Note: the PDK is modified. The flow below ran on ASAP7 with modified .lib files, in which the cells' delays, pin capacitances and power were randomly rescaled. The results are therefore not those of the original ASAP7. The other PDK files (.lef, .gds, wire RC) are unchanged.

**src/rtl/task_fence_unit_if.sv**
```systemverilog
// Scheduler-to-dispatch request channel for task_fence_unit.
// The scheduler raises req_valid with a stable header and holds it until it sees
// req_ack high for one cycle; that cycle consumes the header, and the scheduler
// may present the next header from the following cycle on.
interface task_fence_unit_if #(
    parameter int CORES_COUNT = 16
);
    logic                   req_valid;
    logic [1:0]             req_fence;
    logic [CORES_COUNT-1:0] req_mask;
    logic                   req_ack;

    modport master (
        output req_valid,
        output req_fence,
        output req_mask,
        input  req_ack
    );

    modport slave (
        input  req_valid,
        input  req_fence,
        input  req_mask,
        output req_ack
    );
endinterface

```
**src/rtl/task_fence_unit.sv**
```systemverilog
// Fence-aware dispatch gate: starts cores for one task header at a time and tracks busy cores.
// Optional fence watchdog enabled by defining TS_FENCE_TIMEOUT_EN.
module task_fence_unit #(
    parameter int CORES_COUNT    = 16,
    parameter int STALL_W        = 16,
    parameter int TIMEOUT_CYCLES = 1024
) (
    input  logic                   clk,
    input  logic                   reset,
    task_fence_unit_if.slave       req,
    input  logic [CORES_COUNT-1:0] Ready,
    output logic [CORES_COUNT-1:0] Start,
    output logic [CORES_COUNT-1:0] busy_mask,
    output logic                   fence_err,
    output logic [STALL_W-1:0]     stall_cnt,
    output logic                   timeout,
    output logic [1:0]             fsm_state
);

    localparam logic [1:0] FENCE_NO  = 2'b00;
    localparam logic [1:0] FENCE_ACQ = 2'b01;
    localparam logic [1:0] FENCE_REL = 2'b10;
    localparam logic [1:0] FENCE_RSV = 2'b11;

    typedef enum logic [1:0] {
        S_IDLE     = 2'd0,
        S_WAIT_ACQ = 2'd1,
        S_ISSUE    = 2'd2,
        S_WAIT_REL = 2'd3
    } state_t;

    state_t                 state;
    state_t                 next_state;
    logic [CORES_COUNT-1:0] hdr_mask;
    logic [1:0]             hdr_fence;
    logic [CORES_COUNT-1:0] rel_mask;
    logic [CORES_COUNT-1:0] start_d;
    logic                   fence_ok;
    logic                   accept;
    logic                   hdr_load;
    logic                   tmo_hit;
    logic                   ack;

    assign fsm_state   = state;
    assign req.req_ack = ack;

    always_comb begin
        fence_ok = 1'b0;
        case (req.req_fence)
            FENCE_NO:  fence_ok = ((req.req_mask & busy_mask) == '0);
            FENCE_ACQ: fence_ok = (busy_mask == '0);
            FENCE_REL: fence_ok = ((req.req_mask & busy_mask) == '0);
            default:   fence_ok = 1'b1;
        endcase
    end

    assign accept = req.req_valid && fence_ok &&
                    ((state == S_IDLE) || (state == S_WAIT_ACQ));

    // Header is captured on the way into ISSUE, including a watchdog-forced ACQ issue.
    assign hdr_load = (next_state == S_ISSUE) && (state != S_ISSUE);

    // State register
    always_ff @(posedge clk) begin
        if (!reset) begin
            state <= S_IDLE;
        end else begin
            state <= next_state;
        end
    end

    // Next-state logic
    always_comb begin
        next_state = state;
        case (state)
            S_IDLE: begin
                if (accept) begin
                    next_state = S_ISSUE;
                end else if (req.req_valid && (req.req_fence == FENCE_ACQ)) begin
                    next_state = S_WAIT_ACQ;
                end
            end
            S_WAIT_ACQ: begin
                if (accept || tmo_hit) begin
                    next_state = S_ISSUE;
                end
            end
            S_ISSUE: begin
                if ((hdr_fence == FENCE_REL) && (hdr_mask != '0)) begin
                    next_state = S_WAIT_REL;
                end else begin
                    next_state = S_IDLE;
                end
            end
            S_WAIT_REL: begin
                if (((busy_mask & rel_mask) == '0) || tmo_hit) begin
                    next_state = S_IDLE;
                end
            end
            default: next_state = S_IDLE;
        endcase
    end

    // Output logic
    always_comb begin
        ack   = 1'b0;
        Start = '0;
        if (state == S_ISSUE) begin
            ack = 1'b1;
            if (hdr_fence != FENCE_RSV) begin
                Start = hdr_mask;
            end
        end
    end

    always_ff @(posedge clk) begin
        if (!reset) begin
            hdr_mask  <= '0;
            hdr_fence <= FENCE_NO;
        end else if (hdr_load) begin
            hdr_mask  <= req.req_mask;
            hdr_fence <= req.req_fence;
        end
    end

    always_ff @(posedge clk) begin
        if (!reset) begin
            rel_mask  <= '0;
            fence_err <= 1'b0;
        end else if (state == S_ISSUE) begin
            if ((hdr_fence == FENCE_REL) && (hdr_mask != '0)) begin
                rel_mask <= hdr_mask;
            end
            if (hdr_fence == FENCE_RSV) begin
                fence_err <= 1'b1;
            end
        end
    end

    // A core's Ready is ignored in its Start cycle and the cycle after, since
    // the core only drops Ready one cycle after seeing Start.
    always_ff @(posedge clk) begin
        if (!reset) begin
            busy_mask <= '0;
            start_d   <= '0;
        end else begin
            start_d <= Start;
            if (tmo_hit) begin
                busy_mask <= '0;
            end else begin
                busy_mask <= Start | (busy_mask & ~(Ready & ~start_d));
            end
        end
    end

    always_ff @(posedge clk) begin
        if (!reset) begin
            stall_cnt <= '0;
        end else if (req.req_valid && (state != S_ISSUE) && !accept &&
                     (stall_cnt != {STALL_W{1'b1}})) begin
            stall_cnt <= stall_cnt + 1'b1;
        end
    end

`ifdef TS_FENCE_TIMEOUT_EN
    localparam int WCNT_W = $clog2(TIMEOUT_CYCLES + 1);

    logic [WCNT_W-1:0] wait_cnt;
    logic              in_wait;

    assign in_wait = (state == S_WAIT_ACQ) || (state == S_WAIT_REL);
    assign tmo_hit = in_wait && (wait_cnt == WCNT_W'(TIMEOUT_CYCLES - 1));

    // Counts consecutive cycles spent in one wait state; cleared on exit.
    always_ff @(posedge clk) begin
        if (!reset) begin
            wait_cnt <= '0;
        end else if (in_wait && (next_state == state)) begin
            wait_cnt <= wait_cnt + 1'b1;
        end else begin
            wait_cnt <= '0;
        end
    end

    always_ff @(posedge clk) begin
        if (!reset) begin
            timeout <= 1'b0;
        end else if (tmo_hit) begin
            timeout <= 1'b1;
        end
    end
`else
    assign tmo_hit = 1'b0;
    assign timeout = 1'b0;
`endif

endmodule

```
**src/flat_wrapper.sv**
```systemverilog
// flat-port wrapper written by rule: the top's interface ports become plain ports
module task_fence_unit_flat 
#(
    parameter int CORES_COUNT    = 16,
    parameter int STALL_W        = 16,
    parameter int TIMEOUT_CYCLES = 1024
)
  (clk, reset, Ready, Start, busy_mask, fence_err, stall_cnt, timeout, fsm_state, req_req_valid, req_req_fence, req_req_mask, req_req_ack);
  task_fence_unit_if #(.CORES_COUNT(CORES_COUNT)) req_i ();
  input  logic clk;
  input  logic reset;
  input  logic [CORES_COUNT-1:0] Ready;
  output logic [CORES_COUNT-1:0] Start;
  output logic [CORES_COUNT-1:0] busy_mask;
  output logic fence_err;
  output logic [STALL_W-1:0] stall_cnt;
  output logic timeout;
  output logic [1:0] fsm_state;
  input wire logic [$bits(req_i.req_valid)-1:0] req_req_valid;
  input wire logic [$bits(req_i.req_fence)-1:0] req_req_fence;
  input wire logic [$bits(req_i.req_mask)-1:0] req_req_mask;
  output wire logic [$bits(req_i.req_ack)-1:0] req_req_ack;
  assign req_i.req_valid = req_req_valid;
  assign req_i.req_fence = req_req_fence;
  assign req_i.req_mask = req_req_mask;
  assign req_req_ack = req_i.req_ack;
  task_fence_unit #(.CORES_COUNT(CORES_COUNT), .STALL_W(STALL_W), .TIMEOUT_CYCLES(TIMEOUT_CYCLES)) u_core (.clk(clk), .reset(reset), .req(req_i), .Ready(Ready), .Start(Start), .busy_mask(busy_mask), .fence_err(fence_err), .stall_cnt(stall_cnt), .timeout(timeout), .fsm_state(fsm_state));
endmodule
```
**config.mk**
```make
export PLATFORM = asap7
export DESIGN_NAME = task_fence_unit_flat
export DESIGN_NICKNAME = d
export VERILOG_FILES = /design/src/rtl/task_fence_unit_if.sv /design/src/rtl/task_fence_unit.sv /design/src/flat_wrapper.sv
export SDC_FILE = /design/constraint.sdc
export NUM_CORES = 1
export LEC_CHECK = 0
export BUFFER_PORTS_ARGS = -buffer_cell BUFx2_ASAP7_75t_R
export CORE_MARGIN = 1.5
export CORE_UTILIZATION = 50
export CORNER = WC
export DETAILED_ROUTE_END_ITERATION = 8
export GPL_ROUTABILITY_DRIVEN = 0
export PLACE_DENSITY = 0.77
export SLEW_MARGIN = 30
export SYNTH_ARGS = -nofsm -noshare
export SYNTH_HDL_FRONTEND = slang
export SYNTH_SLANG_ARGS = --single-unit
export WC_NLDM_LIB_FILES = /design/modified/asap7sc7p5t_AO_RVT_SS_nldm_211120.lib /design/modified/asap7sc7p5t_INVBUF_RVT_SS_nldm_220122.lib /design/modified/asap7sc7p5t_OA_RVT_SS_nldm_211120.lib /design/modified/asap7sc7p5t_SIMPLE_RVT_SS_nldm_211120.lib /design/modified/asap7sc7p5t_SEQ_RVT_SS_nldm_220123.lib
```
**constraint.sdc**
```tcl
# times in ps, capacitances in fF
create_clock -name clk -period 467 [get_ports clk]
set_input_delay 46.7 -clock clk [delete_from_list [all_inputs] [get_ports clk]]
set_output_delay 46.7 -clock clk [all_outputs]
set_load 1 [all_outputs]
```
**asap7_excerpts/config.mk**
```make
# Some lines of asap7/config.mk
# The design's config.mk overrides what is set with ?=.
export DONT_USE_CELLS          = *x1p*_ASAP7* *xp*_ASAP7*
export DONT_USE_CELLS          += SDF* ICG*
export IO_PLACER_H             ?= M4
export IO_PLACER_V             ?= M5
export MIN_ROUTING_LAYER       ?= M2
export MIN_CLK_ROUTING_LAYER   ?= M4
export MAX_ROUTING_LAYER       ?= M7
```
**asap7_excerpts/tech.lef**
```lef
# Some lines of asap7/lef/asap7_tech_1x_201209.lef
LAYER M1
  TYPE ROUTING ;
  DIRECTION VERTICAL ;
  PITCH 0.036 ;
  WIDTH 0.018 ;
END M1
LAYER M2
  TYPE ROUTING ;
  DIRECTION HORIZONTAL ;
  WIDTH 0.018 ;
  PITCH 0.045 0.036 ;
END M2
LAYER M3
  TYPE ROUTING ;
  DIRECTION VERTICAL ;
  PITCH 0.036 ;
  WIDTH 0.018 ;
END M3
LAYER M4
  TYPE ROUTING ;
  DIRECTION HORIZONTAL ;
  PITCH 0.048 ;
  WIDTH 0.024 ;
END M4
LAYER M5
  TYPE ROUTING ;
  DIRECTION VERTICAL ;
  PITCH 0.048 ;
  WIDTH 0.024 ;
END M5
LAYER M6
  TYPE ROUTING ;
  DIRECTION HORIZONTAL ;
  PITCH 0.064 ;
  WIDTH 0.032 ;
END M6
LAYER M7
  TYPE ROUTING ;
  DIRECTION VERTICAL ;
  PITCH 0.064 ;
  WIDTH 0.032 ;
  TYPE ROUTING ;
  DIRECTION VERTICAL ;
END M7
# Some lines of asap7/lef/asap7sc7p5t_28_R_1x_220121a.lef
SITE asap7sc7p5t
  CLASS CORE ;
  SIZE 0.054 BY 0.270 ;
END asap7sc7p5t
```
**asap7_excerpts/setRC.tcl**
```tcl
# Some lines of asap7/setRC.tcl
# kohm/um and fF/um, for estimates until the routed wires are extracted.
set_layer_rc -layer M2 -resistance 4.62311E-02 -capacitance 1.84542E-01
set_layer_rc -layer M3 -resistance 3.63251E-02 -capacitance 1.53955E-01
set_layer_rc -layer M4 -resistance 2.03083E-02 -capacitance 1.89434E-01
set_layer_rc -layer M5 -resistance 1.93005E-02 -capacitance 1.71593E-01
set_layer_rc -layer M6 -resistance 1.18619E-02 -capacitance 1.76146E-01
set_layer_rc -layer M7 -resistance 1.25311E-02 -capacitance 1.47030E-01
set_wire_rc -signal -resistance 3.23151E-02 -capacitance 1.73323E-01
set_wire_rc -clock -resistance 5.13971E-02 -capacitance 1.44549E-01
```
**asap7_excerpts/modified/cells.lib**
```liberty
/* modified .lib (not the original values) */
/* An excerpt, not the whole library; the values are the modified ones that the flow read. Cells:
   for some kinds of gate, the type with the most total area after synthesis of the first run. It
   also covers part of the worst setup path after layout of the first run. Delay tables are given
   for some arcs of that path, cut to the rows and columns near its slews and loads. Of an arc's
   conditions, only those that set its delay on the path are kept. The other tables are samples, cut
   to their first index points. Units and nominal conditions, the same in each file, are given once.
   Everything else is left out. */
/* /design/modified/asap7sc7p5t_AO_RVT_SS_nldm_211120.lib (modified) */
library (asap7sc7p5t_AO_RVT_SS_nldm_211120) {
  delay_model : table_lookup;
  capacitive_load_unit (1,ff);
  leakage_power_unit : "1pW";
  time_unit : "1ps";
  voltage_unit : "1V";
  nom_voltage : 0.63;
  lu_table_template (delay_template_7x7_x1) {
    variable_1 : input_net_transition;
    variable_2 : total_output_net_capacitance;
  }
  cell (AO32x1_ASAP7_75t_R) {
    area : 0.11664;
    leakage_power () {
      value : 1169.94;
    }
    pin (Y) {
      direction : output;
      function : "(A1 * A2 * A3) + (B1 * B2)";
    }
    pin (A1) {
      direction : input;
      capacitance : 0.392262;
    }
    pin (A2) {
      direction : input;
      capacitance : 0.321597;
    }
    pin (A3) {
      direction : input;
      capacitance : 0.362169;
    }
    pin (B1) {
      direction : input;
      capacitance : 0.348929;
    }
    pin (B2) {
      direction : input;
      capacitance : 0.313399;
    }
  }
  cell (AOI21x1_ASAP7_75t_R) {
    area : 0.11664;
    pin (Y) {
      direction : output;
      function : "(!A1 * !B) + (!A2 * !B)";
      timing () {
        related_pin : "A2";
        timing_sense : negative_unate;
        timing_type : combinational;
        cell_rise (delay_template_7x7_x1) {
          index_1 ("5, 10, 20, 40");
          index_2 ("0.36, 0.72, 1.44");
          values ( \
            "11.0096, 13.0574, 17.112", \
            "12.2386, 14.3037, 18.372", \
            "14.4531, 16.5634, 20.6306", \
            "17.5659, 20.101, 24.8135" \
          );
        }
      }
    }
    pin (A1) {
      direction : input;
      capacitance : 0.864738;
    }
    pin (A2) {
      direction : input;
      capacitance : 0.743696;
    }
    pin (B) {
      direction : input;
      capacitance : 0.895734;
    }
  }
}
/* /design/modified/asap7sc7p5t_INVBUF_RVT_SS_nldm_220122.lib (modified) */
library (asap7sc7p5t_INVBUF_RVT_SS_nldm_211120) {
  lu_table_template (delay_template_7x7_x1) {
    variable_1 : input_net_transition;
    variable_2 : total_output_net_capacitance;
  }
  power_lut_template (power_template_7x7_x1) {
    variable_1 : input_transition_time;
    variable_2 : total_output_net_capacitance;
  }
  cell (BUFx2_ASAP7_75t_R) {
    area : 0.0729;
    leakage_power () {
      value : 980.668;
    }
    pin (Y) {
      direction : output;
      function : "A";
      internal_power () {
        related_pin : "A";
        rise_power (power_template_7x7_x1) {
          index_1 ("5, 10, 20");
          index_2 ("1.44, 2.88");
          values ( \
            "0.156105, 0.163215", \
            "0.153947, 0.160819", \
            "0.149199, 0.155022" \
          );
        }
      }
    }
    pin (A) {
      direction : input;
      capacitance : 0.379875;
    }
  }
  cell (BUFx6f_ASAP7_75t_R) {
    area : 0.1458;
    pin (Y) {
      direction : output;
      function : "A";
      timing () {
        related_pin : "A";
        timing_sense : positive_unate;
        timing_type : combinational;
        cell_fall (delay_template_7x7_x1) {
          index_1 ("20, 40");
          index_2 ("2.88, 5.76");
          values ( \
            "21.8942, 24.4663", \
            "27.1235, 29.7131" \
          );
        }
      }
    }
    pin (A) {
      direction : input;
      capacitance : 0.83943;
    }
  }
  cell (INVx1_ASAP7_75t_R) {
    area : 0.04374;
    leakage_power () {
      value : 650.585;
    }
    pin (Y) {
      direction : output;
      function : "!A";
      timing () {
        related_pin : "A";
        timing_sense : negative_unate;
        timing_type : combinational;
        cell_rise (delay_template_7x7_x1) {
          index_1 ("5, 10, 20");
          index_2 ("0.72, 1.44, 2.88");
          values ( \
            "9.73731, 14.3308, 23.4011", \
            "11.4714, 16.0966, 25.1773", \
            "14.9058, 19.6282, 28.7293" \
          );
        }
      }
    }
    pin (A) {
      direction : input;
      capacitance : 0.526677;
    }
  }
}
/* /design/modified/asap7sc7p5t_OA_RVT_SS_nldm_211120.lib (modified) */
library (asap7sc7p5t_OA_RVT_SS_nldm_211120) {
  lu_table_template (delay_template_7x7_x1) {
    variable_1 : input_net_transition;
    variable_2 : total_output_net_capacitance;
  }
  power_lut_template (power_template_7x7_x1) {
    variable_1 : input_transition_time;
    variable_2 : total_output_net_capacitance;
  }
  cell (OA211x2_ASAP7_75t_R) {
    area : 0.11664;
    leakage_power () {
      value : 2424.3;
    }
    pin (Y) {
      direction : output;
      function : "(A1 * B * C) + (A2 * B * C)";
      internal_power () {
        related_pin : "C";
        when : "(!A1 * A2 * B)";
        rise_power (power_template_7x7_x1) {
          index_1 ("5, 10");
          index_2 ("1.44, 2.88, 5.76");
          values ( \
            "0.131226, 0.134665, 0.139554", \
            "0.130609, 0.134058, 0.138992" \
          );
        }
      }
    }
    pin (A1) {
      direction : input;
      capacitance : 0.339388;
    }
    pin (A2) {
      direction : input;
      capacitance : 0.361052;
    }
    pin (B) {
      direction : input;
      capacitance : 0.273706;
    }
    pin (C) {
      direction : input;
      capacitance : 0.281367;
    }
  }
  cell (OA21x2_ASAP7_75t_R) {
    area : 0.10206;
    pin (Y) {
      direction : output;
      function : "(A1 * B) + (A2 * B)";
      timing () {
        related_pin : "B";
        timing_sense : positive_unate;
        timing_type : combinational;
        when : "(A1 * !A2)";
        cell_rise (delay_template_7x7_x1) {
          index_1 ("20, 40");
          index_2 ("1.44, 2.88");
          values ( \
            "32.0666, 37.3389", \
            "36.5706, 41.8399" \
          );
        }
      }
    }
    pin (A1) {
      direction : input;
      capacitance : 0.384754;
    }
    pin (A2) {
      direction : input;
      capacitance : 0.407193;
    }
    pin (B) {
      direction : input;
      capacitance : 0.398706;
    }
  }
}
/* /design/modified/asap7sc7p5t_SIMPLE_RVT_SS_nldm_211120.lib (modified) */
library (asap7sc7p5t_SIMPLE_RVT_SS_nldm_211120) {
  lu_table_template (delay_template_7x7_x1) {
    variable_1 : input_net_transition;
    variable_2 : total_output_net_capacitance;
  }
  cell (AND2x2_ASAP7_75t_R) {
    area : 0.08748;
    leakage_power () {
      value : 1739.01;
    }
    pin (Y) {
      direction : output;
      function : "(A * B)";
      timing () {
        related_pin : "A";
        timing_sense : positive_unate;
        timing_type : combinational;
        cell_rise (delay_template_7x7_x1) {
          index_1 ("5, 10, 20");
          index_2 ("1.44, 2.88");
          values ( \
            "21.8153, 26.1895", \
            "22.9147, 27.2867", \
            "24.9342, 29.2926" \
          );
        }
      }
    }
    pin (A) {
      direction : input;
      capacitance : 0.447496;
    }
    pin (B) {
      direction : input;
      capacitance : 0.490388;
    }
  }
  cell (NAND2x1_ASAP7_75t_R) {
    area : 0.08748;
    leakage_power () {
      value : 907.711;
    }
    pin (Y) {
      direction : output;
      function : "(!A) + (!B)";
      timing () {
        related_pin : "A";
        timing_sense : negative_unate;
        timing_type : combinational;
        cell_rise (delay_template_7x7_x1) {
          index_1 ("5, 10, 20");
          index_2 ("0.72, 1.44");
          values ( \
            "12.2279, 16.1052", \
            "13.5711, 17.4817", \
            "16.461, 20.3478" \
          );
        }
      }
    }
    pin (A) {
      direction : input;
      capacitance : 0.665927;
    }
    pin (B) {
      direction : input;
      capacitance : 0.6656;
    }
  }
  cell (NOR2x1_ASAP7_75t_R) {
    area : 0.08748;
    leakage_power () {
      value : 1271.38;
    }
    pin (Y) {
      direction : output;
      function : "(!A * !B)";
      timing () {
        related_pin : "A";
        timing_sense : negative_unate;
        timing_type : combinational;
        cell_rise (delay_template_7x7_x1) {
          index_1 ("5, 10");
          index_2 ("0.72, 1.44");
          values ( \
            "15.6181, 20.8262", \
            "17.446, 22.6928" \
          );
        }
      }
    }
    pin (A) {
      direction : input;
      capacitance : 0.78037;
    }
    pin (B) {
      direction : input;
      capacitance : 0.793193;
    }
  }
  cell (OR3x1_ASAP7_75t_R) {
    area : 0.08748;
    leakage_power () {
      value : 660.957;
    }
    pin (Y) {
      direction : output;
      function : "(A) + (B) + (C)";
    }
    pin (A) {
      direction : input;
      capacitance : 0.406392;
    }
    pin (B) {
      direction : input;
      capacitance : 0.378068;
    }
    pin (C) {
      direction : input;
      capacitance : 0.378454;
    }
  }
  cell (OR5x1_ASAP7_75t_R) {
    area : 0.11664;
    pin (Y) {
      direction : output;
      function : "(A) + (B) + (C) + (D) + (E)";
      timing () {
        related_pin : "E";
        timing_sense : positive_unate;
        timing_type : combinational;
        cell_fall (delay_template_7x7_x1) {
          index_1 ("20, 40, 80, 160");
          index_2 ("1.44, 2.88");
          values ( \
            "85.6424, 97.4892", \
            "88.9068, 100.785", \
            "94.3649, 106.194", \
            "101.249, 113.503" \
          );
        }
      }
    }
    pin (A) {
      direction : input;
      capacitance : 0.357463;
    }
    pin (B) {
      direction : input;
      capacitance : 0.321707;
    }
    pin (C) {
      direction : input;
      capacitance : 0.320564;
    }
    pin (D) {
      direction : input;
      capacitance : 0.321511;
    }
    pin (E) {
      direction : input;
      capacitance : 0.349036;
    }
  }
  cell (TIELOx1_ASAP7_75t_R) {
    area : 0.04374;
    leakage_power () {
      value : 1.3228;
    }
    pin (L) {
      direction : output;
      function : "0";
    }
  }
}
/* /design/modified/asap7sc7p5t_SEQ_RVT_SS_nldm_220123.lib (modified) */
library (asap7sc7p5t_SEQ_RVT_SS_nldm_220123) {
  lu_table_template (delay_template_7x7) {
    variable_1 : input_net_transition;
    variable_2 : total_output_net_capacitance;
  }
  power_lut_template (passive_power_template_7x1) {
    variable_1 : input_transition_time;
  }
  cell (DFFHQNx1_ASAP7_75t_R) {
    area : 0.2916;
    leakage_power () {
      value : 1637.08;
    }
    pin (QN) {
      direction : output;
      function : "IQN";
      timing () {
        related_pin : "CLK";
        timing_sense : non_unate;
        timing_type : rising_edge;
        cell_fall (delay_template_7x7) {
          index_1 ("10, 20, 40");
          index_2 ("0.72, 1.44, 2.88, 5.76");
          values ( \
            "75.0016, 83.8037, 97.6802, 117.868", \
            "78.8375, 87.6396, 101.506, 121.702", \
            "86.079, 94.8769, 108.746, 128.946" \
          );
        }
      }
    }
    pin (CLK) {
      direction : input;
      capacitance : 0.433239;
      internal_power () {
        when : "(!D * !QN)";
        fall_power (passive_power_template_7x1) {
          index_1 ("5, 10");
          values ( \
            "0.514484, 0.512087" \
          );
        }
      }
    }
    pin (D) {
      direction : input;
      capacitance : 0.508984;
    }
    ff (IQN,IQNN) {
      clocked_on : "CLK";
      next_state : "!D";
    }
  }
}
```
(results with the modified .lib)
# The excerpt's cells in the synthesized netlist of the first run
# synth_cell_usage
cell_type,n,total_area_um2
DFFHQNx1,85,24.786
BUFx2,77,5.613
OA211x2,37,4.316
NAND2x1,41,3.587
INVx1,63,2.756
OR3x1,28,2.449
NOR2x1,22,1.925
AO32x1,16,1.866
AND2x2,17,1.487
AOI21x1,5,0.583
OR5x1,4,0.467
OA21x2,4,0.408
TIELOx1,1,0.044
types not in the excerpt (12),75,8.281
all cells,475,58.568

# Slew, load and delay along the final worst setup path of the first run
# With extracted wires. A load is pins plus wire; the timer also models wire resistance, so a delay can differ from the table's value at that load.
# layout_launch
path_kind,register -> register
launch_clock_arrival_ps,66.8
# layout_arcs
cell_type,arc,edges,wire_delay_in_ps,input_slew_ps,fanout,load_fF,cell_delay_ps,t_out_ps
DFFHQNx1,CLK -> QN,rise -> fall,0.0,30.4,2,1.52,92.1,159.0
OR5x1,E -> Y,fall -> fall,0.1,43.4,4,2.57,98.5,257.6
OR5x1,E -> Y,fall -> fall,0.3,49.4,4,2.25,96.8,354.7
OR3x1,B -> Y,fall -> fall,0.3,46.2,2,1.65,61.4,416.4
OA211x2,A1 -> Y,fall -> fall,0.2,30.8,1,0.48,46.1,462.7
OA21x2,B -> Y,fall -> fall,0.0,17.7,5,3.91,33.4,496.1
BUFx6f,A -> Y,fall -> fall,0.3,28.0,5,3.98,24.9,521.2
AOI21x1,A2 -> Y,fall -> rise,0.3,11.0,1,0.50,13.3,534.8
OA21x2,B -> Y,rise -> rise,0.0,30.2,1,0.58,31.2,566.1
# layout_path_end
t_arrival_ps,566.1
required_ps,518.9
path_slack_ps,-47.2

(results with the modified .lib)
==> flow_summary.ini, run 1 <==
[sta]
rsz0062_at_grt = true
max_freq_mhz = 1940
relSlewSlack = 0.681
hold_violations = 0
whs_ps = 5.64
final_max_slew_viol_count = 0
finalClockSkew_ps = 5.33
worst_slack_ps = -47.2
layout_worst_path_cycle_share = 1.10
setup_viol = 14
tns_ps = -538
tightest_slew_ps = 102
fin_crit_ps = 514

[route]
wl_m2_um = 461
routed_wl_mm = 1.32
vias = 4238
drc = 0
drt_iter0_drc = 153
wl_per_cell_um = 2.20
wl_m3_um = 649
dr_wl_m4_um = 152
final_antenna_net_count = 0
vias_per_cell = 7.05
dr.pass1.iters = 4

[synthesis]
synth_area_per_cell_um2 = 0.123
netlist_instances = 475
synth_area_um2 = 58.6
synth_seq_area_share = 0.423
ys_types = 25
synth_seq_cells = 85
syn_nets = 512
ys.warnings.count = 1

[setup_path]
crit_chain = OR5x1 > OR5x1 > OR3x1 > OA211x2 > OA21x2 > BUFx6f > AOI21x1 > OA21x2
arrival_ps = 566
cpPeakStageDelay_ps = 99
worst-setup-path-type = register to register
startpoint_type = register
cp-end-kind = register
critical_path_buf_inv_count = 1
cp_max_fo = 5
critPathSlowestCell = OR5x1
cpLargestDelayFamily = simple AND/OR/NAND/NOR gates
cp.required_ps = 519

[final_layout]
drive_gt1_frac = 0.386
diodes = 0
design_area_um2 = 67.5
final_nets = 555
finalNonFillerCells = 601
fillCellCount = 588
final_common_cell = BUFx2
most-common-layout-cells = BUFx2 (89), DFFHQNx1 (85), INVx1 (63), NAND2x1 (40), OA211x2 (37)
area_growth_pct = 15.2

[die]
start_util = 0.515
core_um2 = 114
boundaryPins = 90
dieArea_um2 = 191
die_h_um = 13.8
die_w_um = 13.8
rows = 39

[global_routing]
first_global_vias = 3954
grt.busiest_layer = M2
grt_max_degree = 66
grt_pass1_wl_mm = 2.05
grt_util_m2 = 0.175
grt.overflow.total = 0
grt_usage = 0.0824
grtUsagem4 = 0.0308
m3_usage = 0.164

[power]
clock_power_share = 0.341
p_leak_uw = 0.611
p_seq_frac = 0.490
p_int_uw = 351
p_comb_frac = 0.169
p_sw_uw = 102
peakVddDrop_v = 0.00302
power_density_nw_per_um2 = 6720
switching_share = 0.226

[clock_tree]
cts_root_buf = BUFx4
cts_tree = built
cts.sinks = 85
clock_path_buffers = 2
postCtsHoldBufs = 0
htree_levels = 3
numCtsBuffers = 9
cts.clk_slew.worst_paths_ps = 33
clk_latency_ps = 69

[run_status]
outcome = complete, but fails checks
violations = negative setup slack

[placement]
port_buffers = 88
dp_slack_ps = -46.5
dp.cells = 580
dp_hpwl_mm = 1.01
placed_area_um2 = 64.1

[flow_run]
maxCapViolCount = 0

[hold_path]
min_path_type = input port to register
## registers in the layout (all words and copies together) (netlist names)
name	count
u_core.fence_err	1
u_core.start_d	16
u_core.stall_cnt	16
u_core.rel_mask	16
u_core.hdr_mask	16
u_core.busy_mask	16
u_core.fsm_state	2
u_core.hdr_fence	2
## Yosys cell counts, drive strengths merged
cell type / instances / area share
AND2: 17 / 0.025
AND3: 13 / 0.019
AND4: 7 / 0.012
AND5: 3 / 0.0060
AO21: 12 / 0.018
AO22: 8 / 0.018
AO31: 3 / 0.012
AO32: 16 / 0.032
AOI21: 5 / 0.010
AOI211: 1 / 0.0030
BUF: 79 / 0.099
DFFHQN: 85 / 0.42
INV: 63 / 0.047
NAND2: 41 / 0.061
NOR2: 22 / 0.033
OA21: 4 / 0.0070
OA211: 37 / 0.074
OA22: 7 / 0.017
OAI21: 3 / 0.0060
OR2: 5 / 0.0075
OR3: 28 / 0.042
OR4: 11 / 0.019
OR5: 4 / 0.0080
TIELO: 1 / 0.00075
## what timing repair did
action | 4_1_cts | 5_1_grt
pin swaps | 6 | 7
cloned | 1 | 0
endpoints found under the setup margin | 14 | 14
setup buffers | 3 | 1
resized for setup | 1 | 1
## power by group through the flow
stage          Combinational (uW)  Sequential, uW  Clock [uW]
3_3_place_gp                 75.2             229           0
4_1_cts                      76.6             222         155
3_5_place_dp                 75.8             229           0
5_1_grt                      80.4             223         160
2_1_floorplan                63.8             227           0
6_report                     76.9             222         155
## metal layers
metal	up-vias	share of wire
M1	1652	-
M2	2201	0.35
M3	321	0.49
M4	64	0.12
M5	0	0.043
M6	0	0
M7	-	0
## area by class of cell
class / instances / area [um^2] / area share
tie cells: 1 / 0.0437 / 0.000648
multi-input cells: 247 / 25.3 / 0.375
repair buffers: 111 / 9.70 / 0.144
well taps: 78 / 2.27 / 0.0337
clock buffers: 12 / 2.23 / 0.0331
clock inverters: 4 / 0.394 / 0.00583
flip-flops and latches: 85 / 24.8 / 0.367
inverters: 63 / 2.76 / 0.0408
## path summary, 6_finish.rpt
check	depth (start not counted)	end	startpoint	slack, ps
worst min-delay path	3	u_core.busy_mask[3]$_SDFF_PN0_	Ready[3]	6
worst min register to register	1	u_core.fence_err$_SDFFE_PN0P_	u_core.fence_err$_SDFFE_PN0P_	77
worst max register to register	8	u_core.stall_cnt[0]$_SDFFE_PN0P_	u_core.stall_cnt[1]$_SDFFE_PN0P_	-47
worst max-delay path	8	u_core.stall_cnt[0]$_SDFFE_PN0P_	u_core.stall_cnt[1]$_SDFFE_PN0P_	-47
## kinds of logic after synthesis
| group | Yosys count | synth area share |
|---|---|---|
| AOI/OAI and AO/OA | 96 | 0.197 |
| DFF | 85 | 0.423 |
| other | 1 | 0.000747 |
| buffers and inverters | 142 | 0.146 |
| and+or+nand+nor | 151 | 0.234 |
## stage by stage
stage	util	total power [uW]
after detailed placement	0.564	305
final	0.593	454
after global routing	0.593	463
after CTS	0.592	453
after floorplan	-	291
after global placement	0.564	304
## tightest hold or removal path, cell delays in order
cell	delay, ps
BUFx2	14
NAND2x1	7
AO32x1	31
Power figures use the tool's default switching activity.
==> run 2, diff against run 1 <==
CORE_ASPECT_RATIO = 0.75   (was default)
(results with the modified .lib)
==> run 2 against run 1 <==
Net effect:
- the run still ends with negative setup slack unresolved
- critical endpoint unchanged
- setup slack gained 1.8 ps
- clock power shrank 5%
- clock-buffer cell count grew 1
- die area grew 0.36%
- largest power group unchanged
- routed wire length grew 1.4%
- combinational power shrank 0.8%
- first-iteration DRC count grew 19%
==> flow_summary.ini, run 2 (synthesis results as in run 1) <==
[placement]
dp_slack_ps = -52.6
port_buffers = 88
dp.cells = 567
dp_hpwl_mm = 1.01
placed_area_um2 = 63.4

[sta]
final_max_slew_viol_count = 0
tightest_slew_ps = 112
layout_worst_path_cycle_share = 1.10
relSlewSlack = 0.649
fin_crit_ps = 512
finalClockSkew_ps = 5.19
max_freq_mhz = 1950
worst_slack_ps = -45.4
rsz0062_at_grt = true
setup_viol = 14
hold_violations = 0

[setup_path]
cp.required_ps = 516
arrival_ps = 561
crit_chain = OR5x1 > OR5x1 > OR3x1 > OA211x2 > OA21x2 > BUFx6f > AOI21x1 > OA21x2
cp_max_fo = 8
cpPeakStageDelay_ps = 103
worst-setup-path-type = register to register
startpoint_type = register
cp-end-kind = register
critPathSlowestCell = DFFHQNx1

[route]
drc = 0
drt_iter0_drc = 182
final_antenna_net_count = 0
routed_wl_mm = 1.34
vias = 4333
dr.pass1.iters = 4
wl_per_cell_um = 2.28
vias_per_cell = 7.38

[clock_tree]
htree_levels = 3
cts.sinks = 85
cts_tree = built
numCtsBuffers = 9
cts.clk_slew.worst_paths_ps = 32
clk_latency_ps = 69
postCtsHoldBufs = 0
cts_root_buf = BUFx4
clock_path_buffers = 2

[power]
p_leak_uw = 0.599
peakVddDrop_v = 0.00228
power_density_nw_per_um2 = 6700

[final_layout]
diodes = 0
final_util = 0.580
final_common_cell = BUFx2
area_growth_pct = 13.4
finalNonFillerCells = 587
final_nets = 551
drive_gt1_frac = 0.380
most-common-layout-cells = BUFx2 (89), DFFHQNx1 (85), INVx1 (63), NAND2x1 (41), OA211x2 (37)
design_area_um2 = 66.4

[run_status]
outcome = complete, but fails checks
violations = negative setup slack

[global_routing]
grt_pass1_wl_mm = 2.01
grt.overflow.total = 0
first_global_vias = 3783
grt_usage = 0.0829
grt_max_degree = 66

[flow_run]
maxCapViolCount = 0

[die]
die_w_um = 15.5
boundaryPins = 90
die_h_um = 12.4
core_um2 = 115
rows = 34
dieArea_um2 = 192
start_util = 0.511

[hold_path]
min_path_type = input port to register
==> run 2: worst paths after layout <==
path                                                  startpoint                                to  slack, ps  cells after the start
worst min register to register     u_core.fence_err$_SDFFE_PN0P_     u_core.fence_err$_SDFFE_PN0P_         78                      1
worst max register to register  u_core.stall_cnt[7]$_SDFFE_PN0P_  u_core.stall_cnt[0]$_SDFFE_PN0P_        -45                      8
worst max-delay path            u_core.stall_cnt[7]$_SDFFE_PN0P_  u_core.stall_cnt[0]$_SDFFE_PN0P_        -45                      8
worst min-delay path                                    Ready[5]    u_core.busy_mask[5]$_SDFF_PN0_          5                      3
==> run 2: critical path: cells and delay by family, from the launching register on <==
kind	cells	cell delay (ps)
and+or+nand+nor	3	238
AOI/OAI and AO/OA	4	124
DFF	1	103
buffers and inverters	1	26
==> run 2: power by group <==
group / internal (uW) / switching [uW] / total, uW
Clock: 89.7 / 57.2 / 147
Combinational: 41.9 / 33.9 / 76.3
Sequential: 213 / 8.33 / 222
Total: 345 / 99.5 / 445
==> run 2: layer usage <==
metal	vias to the layer above	global-route usage	wire length (um)
M1	1644	-	-
M2	2230	0.209	514
M3	397	0.134	537
M4	62	0.0430	232
M5	0	0.0228	55
M6	0	0	0
M7	-	0	0
==> run 2: cell type report <==
| cell class | count | area [um^2] |
|---|---|---|
| Multi-Input combinational cell | 247 | 25.3 |
| Clock buffer | 13 | 2.20 |
| Clock inverter | 3 | 0.277 |
| Timing Repair Buffer | 107 | 9.11 |
| Inverter | 63 | 2.76 |
| Tie cell | 1 | 0.0437 |
| Fill cell | 571 | 48.1 |
| Tap cell | 68 | 1.98 |
| Sequential cell | 85 | 24.8 |
==> run 2: stage by stage <==
step                      TNS, ps  hold WS, ps  total power, uW
after global routing         -636         3.61              455
final                        -518         5.12              445
after floorplan              -458         70.5              291
after global placement       -401         77.3              304
after CTS                    -461         6.55              445
after detailed placement     -500         78.3              304
==> run 2: timing repair <==
item / 4_1_cts / 5_1_grt
gates cloned: 1 / 0
resized for setup: 1 / 0
hold endpoints to repair: 0 / 0
setup endpoints to repair: 14 / 15
pin swaps: 8 / 3
setup buffers: 1 / 2
